$ cat src/rtl/csidh_key_sampler_if.sv
// Entropy nibble stream between the random source (master) and the key sampler (slave).
interface csidh_key_sampler_if #(
  parameter int unsigned E_W = 4
) ();
  logic           rnd_valid;
  logic [E_W-1:0] rnd_data;
  logic           rnd_ready;

  modport master (output rnd_valid, output rnd_data, input rnd_ready);
  modport slave  (input rnd_valid, input rnd_data, output rnd_ready);
endinterface

$ cat src/rtl/csidh_key_sampler.sv
// CSIDH private-exponent sampler: rejection-samples one exponent in [-MAX_E, MAX_E] per prime.
// Optional macro KEY_SAMPLER_REJECT_CNT_EN adds a saturating 16-bit rejected-beat counter.
module csidh_key_sampler #(
  parameter int unsigned NUM_PRIMES = 74,
  parameter int unsigned E_W        = 4,
  parameter int unsigned MAX_E      = 5
) (
  input  logic                       clk,
  input  logic                       rst,
  input  logic                       start_i,
  csidh_key_sampler_if.slave         rnd,
  output logic [NUM_PRIMES*E_W-1:0]  private_o,
  output logic                       key_valid_o,
  output logic                       busy_o,
`ifdef KEY_SAMPLER_REJECT_CNT_EN
  output logic [15:0]                reject_cnt_o,
`endif
  output logic                       done_o
);

  localparam int unsigned     IdxW    = (NUM_PRIMES > 1) ? $clog2(NUM_PRIMES) : 1;
  localparam logic [IdxW-1:0] LastIdx = IdxW'(NUM_PRIMES - 1);
  localparam logic [E_W-1:0]  MaxV    = E_W'(2 * MAX_E);
  localparam logic [E_W-1:0]  Off     = E_W'(MAX_E);

  localparam logic [1:0] StIdle   = 2'd0;
  localparam logic [1:0] StSample = 2'd1;
  localparam logic [1:0] StLoad   = 2'd2;

  logic [1:0]                state_q, state_d;
  logic [IdxW-1:0]           idx_q, idx_d;
  logic [NUM_PRIMES*E_W-1:0] work_q, work_d;
  logic [NUM_PRIMES*E_W-1:0] priv_q, priv_d;
  logic                      kv_q, kv_d;
  logic                      accept, reject;

  assign accept = rnd.rnd_valid && (state_q == StSample);
  assign reject = accept && (rnd.rnd_data > MaxV);

  always_comb begin
    state_d = state_q;
    idx_d   = idx_q;
    work_d  = work_q;
    priv_d  = priv_q;
    kv_d    = kv_q;
    case (state_q)
      StIdle: begin
        if (start_i) begin
          state_d = StSample;
          idx_d   = '0;
          kv_d    = 1'b0;
        end
      end
      StSample: begin
        if (accept && !reject) begin
          // Offset maps 0..2*MAX_E onto -MAX_E..MAX_E in two's complement.
          work_d[idx_q*E_W +: E_W] = rnd.rnd_data - Off;
          idx_d = idx_q + 1'b1;
          if (idx_q == LastIdx) state_d = StLoad;
        end
      end
      StLoad: begin
        priv_d  = work_q;
        kv_d    = 1'b1;
        state_d = StIdle;
      end
      default: state_d = StIdle;
    endcase
  end

  always_ff @(posedge clk) begin
    if (rst) begin
      state_q <= StIdle;
      idx_q   <= '0;
      work_q  <= '0;
      priv_q  <= '0;
      kv_q    <= 1'b0;
    end else begin
      state_q <= state_d;
      idx_q   <= idx_d;
      work_q  <= work_d;
      priv_q  <= priv_d;
      kv_q    <= kv_d;
    end
  end

`ifdef KEY_SAMPLER_REJECT_CNT_EN
  logic [15:0] rcnt_q;

  always_ff @(posedge clk) begin
    if (rst) begin
      rcnt_q <= '0;
    end else if (state_q == StIdle && start_i) begin
      rcnt_q <= '0;
    end else if (reject && rcnt_q != 16'hFFFF) begin
      rcnt_q <= rcnt_q + 16'd1;
    end
  end

  assign reject_cnt_o = rcnt_q;
`endif

  assign rnd.rnd_ready = (state_q == StSample);
  assign busy_o        = (state_q == StSample);
  assign done_o        = (state_q == StLoad);
  assign private_o     = priv_q;
  assign key_valid_o   = kv_q;

endmodule

$ cat src/flat_wrapper.sv
// flat-port wrapper written by rule: the top's interface ports become plain ports
module csidh_key_sampler_flat 
#(
  parameter int unsigned NUM_PRIMES = 74,
  parameter int unsigned E_W        = 4,
  parameter int unsigned MAX_E      = 5
)
  (clk, rst, start_i, private_o, key_valid_o, busy_o, done_o, rnd_rnd_valid, rnd_rnd_data, rnd_rnd_ready);
  csidh_key_sampler_if #(.E_W(E_W)) rnd_i ();
  input  logic clk;
  input  logic rst;
  input  logic start_i;
  output logic [NUM_PRIMES*E_W-1:0] private_o;
  output logic key_valid_o;
  output logic busy_o;
  output logic done_o;
  input wire logic [$bits(rnd_i.rnd_valid)-1:0] rnd_rnd_valid;
  input wire logic [$bits(rnd_i.rnd_data)-1:0] rnd_rnd_data;
  output wire logic [$bits(rnd_i.rnd_ready)-1:0] rnd_rnd_ready;
  assign rnd_i.rnd_valid = rnd_rnd_valid;
  assign rnd_i.rnd_data = rnd_rnd_data;
  assign rnd_rnd_ready = rnd_i.rnd_ready;
  csidh_key_sampler #(.NUM_PRIMES(NUM_PRIMES), .E_W(E_W), .MAX_E(MAX_E)) u_core (.clk(clk), .rst(rst), .start_i(start_i), .rnd(rnd_i), .private_o(private_o), .key_valid_o(key_valid_o), .busy_o(busy_o), .done_o(done_o));
endmodule
$ cat config.mk
export PLATFORM = ihp-sg13g2
export DESIGN_NAME = csidh_key_sampler_flat
export DESIGN_NICKNAME = d
export VERILOG_FILES = /design/src/rtl/csidh_key_sampler_if.sv /design/src/rtl/csidh_key_sampler.sv /design/src/flat_wrapper.sv
export SDC_FILE = /design/constraint.sdc
export NUM_CORES = 1
export LEC_CHECK = 0
export ABC_AREA = 1
export BUFFER_PORTS_ARGS = -buffer_cell sg13g2_buf_2
export CORE_ASPECT_RATIO = 0.75
export CORE_MARGIN = 22
export CORE_UTILIZATION = 45
export CTS_BUF_LIST = sg13g2_buf_8
export CTS_CLUSTER_SIZE = 8
export DETAILED_ROUTE_END_ITERATION = 8
export PLACE_DENSITY = 0.63
export SLEW_MARGIN = 20
export SYNTH_ARGS = -nofsm -noshare
export SYNTH_HDL_FRONTEND = slang
export SYNTH_SLANG_ARGS = --single-unit
$ cat constraint.sdc
create_clock -name clk -period 2.7 [get_ports clk]
set_input_delay 0.54 -clock clk [delete_from_list [all_inputs] [get_ports clk]]
set_output_delay 0.54 -clock clk [all_outputs]
set_load 0.01 [all_outputs]
Word-level counts from Yosys, hierarchy flattened
Cells that the tools add are included.
{"block": "classes", "n_shift": 2, "add_sub_neg": 3, "order_cmp": 1, "n_reduce_logical": 11, "n_mux": 10, "n_eq_ne": 6}
{"op": "$bwmux W296", "count": 1}
{"op": "$shift A4 B34 Y296 const A", "count": 1}
{"op": "$shiftx A4 B34 Y296", "count": 1}
{"op": "$neg A9 Y34", "count": 1}
{"op": "$mux W7", "count": 2}
{"op": "$pmux W7 S2", "count": 1}
{"op": "$add A7 B1 Y7 const B", "count": 1}
{"op": "$eq A7 B7 Y1 const B", "count": 1}
{"op": "$mux W2", "count": 3}
{"op": "$reduce_and A3 Y1", "count": 2}
{"op": "$gt A4 B4 Y1 const B", "count": 1}
{"op": "$ne A2 B1 Y1 const B", "count": 2}
{"op": "$pmux W2 S2", "count": 1}
{"op": "$reduce_and A2 Y1", "count": 2}
{"op": "$reduce_bool A2 Y1", "count": 2}
{"op": "$sub A4 B3 Y4 const B", "count": 1}
{"op": "$logic_and A1 B1 Y1", "count": 3}
{"op": "$eq A2 B1 Y1 const B", "count": 1}
{"op": "$eq A2 B2 Y1 const B", "count": 1}
{"op": "$logic_not A2 Y1", "count": 1}
{"op": "$ne A2 B2 Y1 const B", "count": 1}
{"op": "$pmux W1 S2", "count": 1}
{"op": "$logic_not A1 Y1", "count": 1}
{"op": "$mux W1", "count": 1}
{"block": "word_totals", "regBits": 602, "inputBits": 8, "out_inout_bits": 300, "wordCells": 38}

Logic depth before layout (Yosys ltp)
Gate-level depths: netlist of the first run.
{"block": "logic_depth", "ltp_word": 7, "mapped_depth": 16, "mapped_depth_nobuf": 11}

Worst setup path after synthesis of the first run
Ideal clock, no wire load.
{"block": "synth_timing", "path_type": "input -> register", "startpoint": "input rnd_rnd_data[0]", "endpoint": "register u_core.work_q[251]", "setup_ns": 0.120, "t_required_ns": 2.580, "setup_slack_ns": 0.966, "cell_stages": 14, "n_path_buf": 6, "arrival_ns": 1.615, "path_cell_list": "buf_2 > nand2_1 > a21oi_1 > nor2b_1 > buf_4 > nand3_1 > buf_8 > nor2b_2 > buf_8 > buf_16 > nand2_2 > buf_8 > nor2_1 > nor2_2"}
{"block": "synth_between", "elab_chain_len": 5, "elab_cells_between_ends": 8, "classes_between": "1 x add/sub; 1 x order compare; 1 x shift; 1 x mux; 4 x reduce/logical"}
{"element": "start, declared", "line": "flat_wrapper.sv:18", "text": "input wire logic [$bits(rnd_i.rnd_data)-1:0] rnd_rnd_data;"}
{"element": "parallel branches: the longest is 5 deep, another holds $sub A4 B3 Y4"}
{"element": "end signal, assigned", "line": "csidh_key_sampler.sv:81", "text": "work_q <= work_d;"}
{"element": "end, declared", "line": "csidh_key_sampler.sv:32", "text": "logic [NUM_PRIMES*E_W-1:0] work_q, work_d;"}
Several ways; the timed one is not identified.
A chain may end at the register's enable or synchronous reset.

Final worst setup path of the first run
{"block": "layout_timing", "startpoint": "register u_core.idx_q[0]", "endpoint": "register u_core.work_q[73]"}
{"block": "layout_between", "elab_chain_len": 3, "elab_cells_between_ends": 4, "classes_between": "1 x add/sub; 2 x shift; 1 x mux"}
{"element": "start, declared", "line": "csidh_key_sampler.sv:31", "text": "logic [IdxW-1:0] idx_q, idx_d;"}
{"element": "start signal, assigned", "line": "csidh_key_sampler.sv:80", "text": "idx_q <= idx_d;"}
{"element": "$neg A9 Y34 *", "line": "csidh_key_sampler.sv:57", "text": "work_d[idx_q*E_W +: E_W] = rnd.rnd_data - Off;"}
{"element": "$shiftx A4 B34 Y296 / $shift A4 B34 Y296 (equally long branches)", "line": "csidh_key_sampler.sv:57"}
{"element": "$bwmux W296 *", "line": "csidh_key_sampler.sv:57"}
Every way passes the cells marked *; elsewhere a longest branch is shown, timed or not.

==> results of run 1 <==
## power breakdown
group | switching (mW) | internal [mW] | total [mW]
Sequential | 0.00309 | 12.1 | 12.1
Combinational | 0.305 | 0.0580 | 0.364
Clock | 2.24 | 2.65 | 4.89
Total | 2.55 | 14.8 | 17.3
## final timing paths
check / startpoint / end / slack [ns] / cells after the start
setup / recovery: u_core.idx_q[0]$_SDFFE_PP0P_ / u_core.work_q[73]$_SDFFE_PP0P_ / 0.36 / 12
hold / removal: u_core.work_q[73]$_SDFFE_PP0P_ / u_core.private_o[73]$_SDFFE_PP0P_ / 0.28 / 2
setup reg to reg: u_core.idx_q[0]$_SDFFE_PP0P_ / u_core.work_q[73]$_SDFFE_PP0P_ / 0.36 / 12
hold reg to reg: u_core.work_q[73]$_SDFFE_PP0P_ / u_core.private_o[73]$_SDFFE_PP0P_ / 0.28 / 2
## cell type report
class	instances	area (um^2)	share of cell area
clock buffers	97	2290	0.0387
clock inverters	2	16.3	0.000276
inverters	399	2260	0.0382
multi-input cells	1830	15900	0.268
flip-flops and latches	602	29500	0.498
tie cells	602	4370	0.0738
repair buffers	586	4880	0.0825
## through the flow
step	utilization	area [um^2]	instances
final	0.536	59200	4118
after global routing	0.536	59200	4118
after CTS	0.536	59200	4118
after detailed placement	0.515	56900	4019
after global placement	0.515	56900	4019
after floorplan	-	54300	3658
## logic make-up after synthesis
family / synth area share
other: 0.000145
AOI/OAI and AO/OA: 0.135
buffers and inverters: 0.0922
and+or+nand+nor: 0.182
xor gates and xnor gates: 0.000871
DFF: 0.590
## critical path: stages, from the launching register on
cell and delay (ns):
dfrbpq_1 0.26, nor2_2 0.14, nand4_1 0.12, buf_1 0.16, nand2_1 0.07, nand2_1 0.07, buf_1 0.18, nor2_2 0.19
inv_4 0.08, nor2_1 0.47, buf_1 0.28, nor2_1 0.08, nor3_1 0.09
## metal layers
layer	vias up	GRT usage
Metal1	11700	-
Metal2	9648	0.234
Metal4	2	0.000584
Metal3	222	0.159
Metal5	-	0
## registers in the layout (all words and copies together) (netlist names)
| name | count |
|---|---|
| u_core.work_q | 296 |
| u_core.idx_q | 7 |
| u_core.state_q | 2 |
| u_core.private_o | 296 |
| u_core.key_valid_o | 1 |
## Yosys cell counts
cell | count | area share
dfrbpq_1 | 602 | 0.59
nor2_1 | 409 | 0.059
a21oi_1 | 383 | 0.070
inv_1 | 372 | 0.041
o21ai_1 | 344 | 0.062
nand2_1 | 259 | 0.038
buf_1 | 139 | 0.020
nand2_2 | 108 | 0.024
nor2_2 | 101 | 0.022
nor3_1 | 95 | 0.017
nand3_1 | 62 | 0.011
nor2b_1 | 37 | 0.0067
buf_2 | 33 | 0.0060
buf_4 | 33 | 0.0096
buf_8 | 16 | 0.0076
inv_2 | 16 | 0.0023
a22oi_1 | 13 | 0.0028
inv_4 | 11 | 0.0024
buf_16 | 4 | 0.0036
nor2b_2 | 4 | 0.0010
nand4_1 | 3 | 0.00065
nor3_2 | 3 | 0.00098
xnor2_1 | 3 | 0.00087
nand2b_1 | 2 | 0.00036
nor4_1 | 2 | 0.00044
a21oi_2 | 1 | 0.00029
nand2b_2 | 1 | 0.00029
tiehi | 1 | 0.00015
==> results by group, run 1 <==
Placed design
  – Pre-CTS setup slack: 0.402 ns
  – RePlAce Congestion: 0.496
  – IO Port Bufs: 307
  – Final HPWL DP: 87,100 um

Die
  – Die area: between 100,000 and 150,000 um^2
  – Num rows: 76
  – Num tapcells: 0
  – Core Region: 110,000 um^2
  – Initial Util: 0.452
  – Io pins: roughly 300
  – Horiz. Die Dim: 429 um
  – Die H: 333 um

Critical path
  – Worst setup EP type: flop
  – CP required: 2.92 ns
  – Worst-path fanout max: 8
  – Crit Path Class: flop to flop
  – Critical path arrival: 2.56 ns
  – Element type at the critical path start: flop

Timing
  – Hold slack: 0.284 ns
  – Tmin final: 2.34 ns
  – Max Fclk: 428 MHz
  – Setup WS post-layout: 0.364 ns
  – Slew margin rel.: 0.757
  – Crit share post-route: 0.865
  – Max-fanout violation count: 1
  – Endpoints failing setup: 0
  – Clock skew: 0.0140 ns
  – Final hold vios: 0
  – Final Slew Violations: 0
  – Total negative setup slack: 0 ns
  – Worst-Margin Slew: 0.610 ns
  – RSZ-0062 raised after global routing: false

Synthesis
  – Synth Register Bits: 602
  – Synthesized area: 50,000 um^2
  – Syn avg cell area: 16.3 um^2
  – Distinct cells, synth: 28
  – Post-synthesis sequential area ratio: 0.590
  – Synth Instances: 3,057
  – Synthesis warning total: 1

Clocking
  – CTS Buf Count: 93
  – Register clock-pin slew on the reported worst setup and hold paths: 0.04 ns
  – CTS Buffer Depth: 3
  – Hold buffers post-CTS: 0
  – Clock root buffer: buf_8
  – Clk sinks: 602
  – H-tree levels: 4
  – Post-CTS setup repair buffer count: 0
  – CTS tree: built
  – Clock latency at the later pin of the worst-skew pair: 0.37 ns
  – Post-CTS sizing: 0

Detailed routing
  – ANT nets after route: 0
  – Max layer used: Metal5
  – Via-to-Cell Ratio: roughly 5.2
  – Drt initial violations: slightly above 900
  – Pre-antenna DRT Iters: 4
  – Final wirelength: 109,000 um
  – Vias: 21.6k
  – WL Metal4: 1460 um
  – Metal2 Wirelength: 59,000 um
  – Routed length per instance: between 20 and 30 um
  – Routed wl Metal3: a little under 50,000 um
  – DRC Markers: 0

Global route
  – First-pass GRT wire length: 160,000 um
  – Antenna violations before repair: 0
  – GRT Util Overall: 0.0967
  – Grt ovf: 0
  – Largest net degree at the start of global routing: 17
  – Number of global-route vias before repair: roughly 22k

Pwr
  – P_leak: 3430 nW
  – Worst vdd rail ir drop: ~0.0087 V
  – PD cells: roughly 290 nW/um^2
  – Pwr Total: 17.3 mW

Layout
  – # fillers: 6,352
  – Final nets: 4,122
  – Ratio of cells with drive above 1 in the final layout: 0.162
  – Ant. Diodes: 0
  – Layout area overhead: 18.4%
  – Commonest non-fill, non-tap cells in the layout: dfrbpq_1, tiehi, nor2_1, a21oi_1, inv_1

Status
  – Failing checks: fanout limit
  – Run status: complete, but fails checks

Min path
  – Hold Path Class: flop to flop

Run
  – Max cap viols: 0
(Power assumes the default switching activity.)
==> inputs of run 2 (changes only) <==
RECOVER_POWER = 25   (was default)
==> run 2 against run 1 <==
Net effect:
- the flow still finishes with violations (fanout limit)
- worst hold slack worse by 0.0021 ns
- clock skew is 0.00060 ns higher
- wire length is 0.24% lower
- critical path type unchanged
- largest power group unchanged
==> results by group, run 2 (synthesized netlist as in run 1, its figures left out) <==
Detailed routing
  – Final wirelength: 108,000 um (was 109,000 um)
  – ANT nets after route: 0 (unchanged)
  – Drt initial violations: 887 (was 911)
  – Via-to-Cell Ratio: 5.23 (was 5.25)
  – Routed length per instance: 26.3 um (was 26.4 um)
  – Pre-antenna DRT Iters: 5 (was 4)
  – DRC Markers: 0 (unchanged)
  – Vias: 21.5k (was 21.6k)

Critical path
  – Element type at the critical path start: flop (unchanged)
  – CP required: 2.92 ns (about the same)
  – Delay-heaviest family, CP: simple AND/OR/NAND/NOR gates (unchanged)
  – Crit Path Class: flop to flop (unchanged)
  – Critical path's slowest cell: nor2_1 (unchanged)
  – Cell mode on critical path: buf_1 (unchanged)
  – Max stage delay on crit path: 0.44 ns (was 0.47 ns)
  – CP Cell Sequence: nor2_2, nand4_1, buf_1, nand2_1, nand2_1, buf_1, nor2_2, inv_4, nor2_1, buf_1, nor2_1, nor3_1 (unchanged)
  – R2R Setup Slk: 0.41 ns (was 0.36 ns)
  – Worst Path Buf+Inv: 4 (unchanged)
  – Critical path arrival: 2.51 ns (was 2.56 ns)
  – Worst-path fanout max: 8 (unchanged)
  – Worst setup EP type: flop (unchanged)

Clocking
  – Clock root buffer: buf_8 (unchanged)
  – CTS Buf Count: 93 (unchanged)
  – H-tree levels: 4 (unchanged)
  – Register clock-pin slew on the reported worst setup and hold paths: 0.04 ns (about the same)
  – Post-CTS sizing: 0 (unchanged)
  – CTS tree: built (unchanged)
  – CTS Buffer Depth: 3 (unchanged)
  – Post-CTS setup repair buffer count: 0 (unchanged)
  – Clock latency at the later pin of the worst-skew pair: 0.37 ns (about the same)
  – Hold buffers post-CTS: 0 (unchanged)
  – Clk sinks: 602 (unchanged)

Pwr
  – P_leak: 3430 nW (about the same)
  – PD cells: 295 nW/um^2 (was 293 nW/um^2)
  – Worst vdd rail ir drop: 0.00874 V (about the same)

Placed design
  – IO Port Bufs: 307 (unchanged)
  – Final HPWL DP: 87,100 um (unchanged)
  – Dpl cells: 4,019 (unchanged)
  – RePlAce Congestion: 0.496 (unchanged)
  – Pre-CTS setup slack: 0.402 ns (unchanged)

Timing
  – Final Slew Violations: 0 (unchanged)
  – Crit share post-route: 0.849 (was 0.865)
  – Clock skew: 0.0146 ns (was 0.0140 ns)
  – Final hold vios: 0 (unchanged)
  – Setup WS post-layout: 0.408 ns (was 0.364 ns)
  – RSZ-0062 raised after global routing: false (unchanged)
  – Total negative setup slack: 0 ns (unchanged)
  – Endpoints failing setup: 0 (unchanged)
  – Max-fanout violation count: 1 (unchanged)
  – Worst-Margin Slew: 0.595 ns (was 0.610 ns)
  – Max Fclk: 436 MHz (was 428 MHz)
  – Tmin final: 2.29 ns (was 2.34 ns)
  – Slew margin rel.: 0.763 (was 0.757)

Global route
  – Largest net degree at the start of global routing: 17 (unchanged)
  – Grt ovf: 0 (unchanged)
  – Antenna violations before repair: 0 (unchanged)
  – GRT Util Overall: 0.0967 (unchanged)
  – First-pass GRT wire length: 160,000 um (unchanged)
  – Number of global-route vias before repair: 22.3k (unchanged)

Die
  – Num rows: 76 (unchanged)
  – Core Region: 110,000 um^2 (unchanged)
  – Die H: 333 um (unchanged)
  – Io pins: 308 (unchanged)
  – Initial Util: 0.452 (unchanged)
  – Horiz. Die Dim: 429 um (unchanged)
  – Die area: 143,000 um^2 (unchanged)
  – Num tapcells: 0 (unchanged)

Min path
  – Hold Path Class: flop to flop (unchanged)

Status
  – Failing checks: fanout limit (unchanged)
  – Run status: complete, but fails checks (unchanged)

Layout
  – Layout area overhead: 17.6% (was 18.4%)
  – Ratio of cells with drive above 1 in the final layout: 0.109 (was 0.162)
  – Final nets: 4,122 (unchanged)
  – Commonest non-fill, non-tap cells in the layout: dfrbpq_1, tiehi, buf_1, nor2_1, a21oi_1 (was dfrbpq_1, tiehi, nor2_1, a21oi_1, inv_1)
  – Final Non-Filler Cells: 4,118 (unchanged)
  – # fillers: 6,426 (was 6,352)
  – Ant. Diodes: 0 (unchanged)
  – Final core utilization: 0.532 (was 0.536)

Run
  – Max cap viols: 0 (unchanged)
[run 2: changes by cell type in the layout (fill, tap and decap cells not counted)]
cell and change:
inv_2 -1, buf_1 +216, buf_2 -216, inv_1 +1
[run 2: final timing paths]
path / start / endpoint / depth (start not counted)
worst max-delay path: u_core.idx_q[0]$_SDFFE_PP0P_ / u_core.work_q[73]$_SDFFE_PP0P_ / 12
worst min-delay path: u_core.work_q[72]$_SDFFE_PP0P_ / u_core.private_o[72]$_SDFFE_PP0P_ / 2
worst max register to register: u_core.idx_q[0]$_SDFFE_PP0P_ / u_core.work_q[73]$_SDFFE_PP0P_ / 12
worst min register to register: u_core.work_q[72]$_SDFFE_PP0P_ / u_core.private_o[72]$_SDFFE_PP0P_ / 2
[run 2: where the power goes]
group          total, mW  switching [mW]  internal [mW]
sequential          12.1         0.00304           12.1
clock               4.89            2.24           2.65
combinational      0.363           0.305         0.0574
[run 2: final cells by class]
| type | instances | area, um^2 | area share |
|---|---|---|---|
| flip-flops and latches | 602 | 29500 | 0.502 |
| multi-input cells | 1830 | 15900 | 0.270 |
| repair buffers | 586 | 4490 | 0.0764 |
| tie cells | 602 | 4370 | 0.0743 |
| clock buffers | 97 | 2290 | 0.0389 |
| inverters | 399 | 2260 | 0.0384 |
| clock inverters | 2 | 16.3 | 0.000278 |
[run 2: worst register-to-register path, stage by stage, from the launching register on]
cell and delay (ns):
dfrbpq_1 0.25, nor2_2 0.14, nand4_1 0.12, buf_1 0.16
nand2_1 0.07, nand2_1 0.07, buf_1 0.18, nor2_2 0.19
inv_4 0.08, nor2_1 0.44, buf_1 0.28, nor2_1 0.08
nor3_1 0.09
[run 2: per-stage QoR]
stage          power (mW)  hold slack (ns)  area (um^2)
2_1_floorplan        12.5            0.264        54300
3_3_place_gp         12.5            0.276        56900
3_5_place_dp         12.5            0.273        56900
4_1_cts              17.4            0.285        59200
5_1_grt              17.7            0.298        58800
6_report             17.3            0.282        58800
[run 2: metal layers]
metal,vias up,GRT usage,wire length [um]
Metal5,-,0,33
Metal4,5,0.000584,1470
Metal3,222,0.159,48100
Metal2,9580,0.234,58800
Metal1,11700,-,-
==> inputs of run 3 (changes only) <==
PLACE_DENSITY = 0.65   (was 0.63)
clock period = 1.9 ns   (was 2.7 ns; I/O delays follow)
==> run 3 against run 2 <==
Net effect:
- the run still ends with fanout limit unresolved
- worst hold slack better by 0.0033 ns
- sequential cell count stayed put
- final area is 3.0% higher
- clock power is 42% higher
- first-iteration DRC count is 5.7% higher
- clock skew is 0.0028 ns lower
- clock-buffer cell count stayed put
- worst setup slack worse by 0.29 ns
- utilization is 1.6 points higher
- total power is 42% higher
==> results by group, run 3 (synthesized netlist as in run 1, its figures left out) <==
Timing
  – Clock skew: 0.0118 ns (was 0.0146 ns)
  – Crit share post-route: 0.940 (was 0.849)
  – Tmin final: 1.79 ns (was 2.29 ns)
  – Max-fanout violation count: 1 (unchanged)
  – Max Fclk: 560 MHz (was 436 MHz)
  – Final Slew Violations: 0 (unchanged)
  – Slew margin rel.: 0.862 (was 0.763)
  – Endpoints failing setup: 0 (unchanged)
  – Final hold vios: 0 (unchanged)
  – Worst-Margin Slew: 0.346 ns (was 0.595 ns)

Min path
  – Hold depth: 2 (unchanged)
  – Worst Hold End: u_core.private_o[0]$_SDFFE_PP0P_ (was u_core.private_o[72]$_SDFFE_PP0P_)
  – Hold Path Class: flop to flop (unchanged)
  – Hold path start: u_core.work_q[0]$_SDFFE_PP0P_ (was u_core.work_q[72]$_SDFFE_PP0P_)

Die
  – Core Region: 110,000 um^2 (unchanged)
  – Die area: 143,000 um^2 (unchanged)
  – Num rows: 76 (unchanged)
  – Io pins: 308 (unchanged)
  – Horiz. Die Dim: 429 um (unchanged)
  – Die H: 333 um (unchanged)
  – Initial Util: 0.452 (unchanged)
  – Num tapcells: 0 (unchanged)

Global route
  – GRT Util Overall: 0.0968 (was 0.0967)
  – Antenna violations before repair: 0 (unchanged)
  – Number of global-route vias before repair: 22.4k (was 22.3k)
  – First-pass GRT wire length: 161,000 um (was 160,000 um)
  – Largest net degree at the start of global routing: 17 (unchanged)
  – Grt ovf: 0 (unchanged)

Critical path
  – R2r endpoint: u_core.work_q[32]$_SDFFE_PP0P_ (was u_core.work_q[73]$_SDFFE_PP0P_)
  – Critical path's slowest cell: dfrbpq_1 (was nor2_1)
  – R2R Setup Slk: 0.11 ns (was 0.41 ns)
  – Worst Path Buf+Inv: 4 (unchanged)
  – FF-to-FF path depth: 12 (unchanged)
  – Max stage delay on crit path: 0.25 ns (was 0.44 ns)
  – Delay-heaviest family, CP: simple AND/OR/NAND/NOR gates (unchanged)
  – Worst-path fanout max: 8 (unchanged)
  – Element type at the critical path start: flop (unchanged)
  – Critical path arrival: 2.03 ns (was 2.51 ns)
  – Crit Path Class: flop to flop (unchanged)
  – Critical R2R Launch: u_core.idx_q[0]$_SDFFE_PP0P_ (unchanged)
  – CP Cell Sequence: nor2_2, nand3_1, nor2b_1, nand3_1, buf_1, buf_1, nand2_2, nor2_2, buf_2, buf_1, a22oi_1, nor2_1 (was nor2_2, nand4_1, buf_1, nand2_1, nand2_1, buf_1, nor2_2, inv_4, nor2_1, buf_1, nor2_1, nor3_1)
  – Worst setup EP type: flop (unchanged)
  – CP required: 2.15 ns (was 2.92 ns)
  – Cell mode on critical path: buf_1 (unchanged)

Clocking
  – CTS Buffer Depth: 3 (unchanged)
  – Register clock-pin slew on the reported worst setup and hold paths: 0.03 ns (was 0.04 ns)
  – Hold buffers post-CTS: 0 (unchanged)
  – H-tree levels: 4 (unchanged)
  – Clock latency at the later pin of the worst-skew pair: 0.36 ns (was 0.37 ns)
  – CTS tree: built (unchanged)
  – CTS Buf Count: 93 (unchanged)
  – Clock root buffer: buf_8 (unchanged)
  – Clk sinks: 602 (unchanged)

Status
  – Failing checks: fanout limit (unchanged)
  – Run status: complete, but fails checks (unchanged)

Layout
  – Ant. Diodes: 0 (unchanged)
  – Commonest non-fill, non-tap cells in the layout: dfrbpq_1, tiehi, buf_1, nor2_1, a21oi_1 (unchanged)
  – Final nets: 4,226 (was 4,122)
  – Ratio of cells with drive above 1 in the final layout: 0.133 (was 0.109)
  – # fillers: 6,359 (was 6,426)
  – Layout area overhead: 21.2% (was 17.6%)
  – Final core utilization: 0.548 (was 0.532)
  – Design area: 60,500 um^2 (was 58,800 um^2)

Pwr
  – PD cells: 408 nW/um^2 (was 295 nW/um^2)
  – Worst vdd rail ir drop: 0.0112 V (was 0.00874 V)
  – P_leak: 3350 nW (was 3430 nW)

Detailed routing
  – Routed length per instance: 25.7 um (was 26.3 um)
  – Drt initial violations: 938 (was 887)
  – DRC Markers: 0 (unchanged)
  – Final wirelength: 108,000 um (about the same)
  – ANT nets after route: 0 (unchanged)
  – Vias: 21.9k (was 21.5k)
  – Pre-antenna DRT Iters: 5 (unchanged)
  – Via-to-Cell Ratio: 5.19 (was 5.23)

Placed design
  – DP Area: 58,700 um^2 (was 56,900 um^2)
  – IO Port Bufs: 307 (unchanged)
  – RePlAce Congestion: 0.497 (was 0.496)
  – Final HPWL DP: 87,800 um (was 87,100 um)

Run
  – Max cap viols: 0 (unchanged)
==> run 3: what timing repair did <==
action,in CTS,in global routing
hold endpoints to repair,0,0
resized for setup,0,4
setup buffers,0,6
setup endpoints to repair,0,93
==> run 3: stage by stage <==
stage | worst slack (ns) | hold WS [ns] | power [mW] | setup TNS [ns] | std cells
final | 0.114 | 0.285 | 24.7 | 0 | 4222
after CTS | 0.0442 | 0.280 | 24.8 | 0 | 4216
after global routing | -0.0346 | 0.291 | 25.3 | -0.213 | 4222
after floorplan | 0.326 | 0.264 | 17.7 | 0 | 3658
after global placement | 0.0282 | 0.273 | 17.9 | 0 | 4116
after detailed placement | -0.00374 | 0.275 | 17.9 | -0.00374 | 4117
==> run 3: worst max-delay path by stage <==
stage	start	end	depth (start not counted)
3_3_place_gp	u_core.idx_q[0]$_SDFFE_PP0P_	u_core.work_q[215]$_SDFFE_PP0P_	9
3_5_place_dp	rst	u_core.private_o[102]$_SDFFE_PP0P_	8
4_1_cts	u_core.idx_q[0]$_SDFFE_PP0P_	u_core.work_q[199]$_SDFFE_PP0P_	9
2_1_floorplan	rnd_rnd_data[0]	u_core.work_q[251]$_SDFFE_PP0P_	14
6_report	u_core.idx_q[0]$_SDFFE_PP0P_	u_core.work_q[32]$_SDFFE_PP0P_	12
5_1_grt	u_core.idx_q[1]$_SDFFE_PP0P_	u_core.work_q[178]$_SDFFE_PP0P_	11
==> run 3: final cells by class <==
class | instances | area (um^2) | share of cell area
clock buffer | 97 | 2290 | 0.0378
clock inverter | 2 | 16.3 | 0.000270
inverter | 399 | 2260 | 0.0373
multi-input combinational | 1830 | 15900 | 0.262
sequential | 602 | 29500 | 0.487
tie | 602 | 4370 | 0.0722
timing repair buffer | 690 | 6250 | 0.103
==> run 3: metal layers <==
| metal | wire, um | GRT usage | vias to the layer above |
|---|---|---|---|
| Metal5 | 41 | 0 | - |
| Metal4 | 2470 | 0.000526 | 6 |
| Metal3 | 47000 | 0.156 | 310 |
| Metal2 | 58900 | 0.239 | 9639 |
| Metal1 | - | - | 11900 |
==> run 3: worst register-to-register path: stages (launching register included) <==
cell and delay, ns:
dfrbpq_1 0.25, nor2_2 0.15, nand3_1 0.12, nor2b_1 0.13, nand3_1 0.19, buf_1 0.13, buf_1 0.10, nand2_2 0.10
nor2_2 0.09, buf_2 0.15, buf_1 0.12, a22oi_1 0.10, nor2_1 0.04
==> run 3: where the power goes <==
part | internal, mW | switching [mW] | total (mW)
registers | 17.1 | 0.00413 | 17.1
logic | 0.149 | 0.452 | 0.601
clock network | 3.76 | 3.17 | 6.93
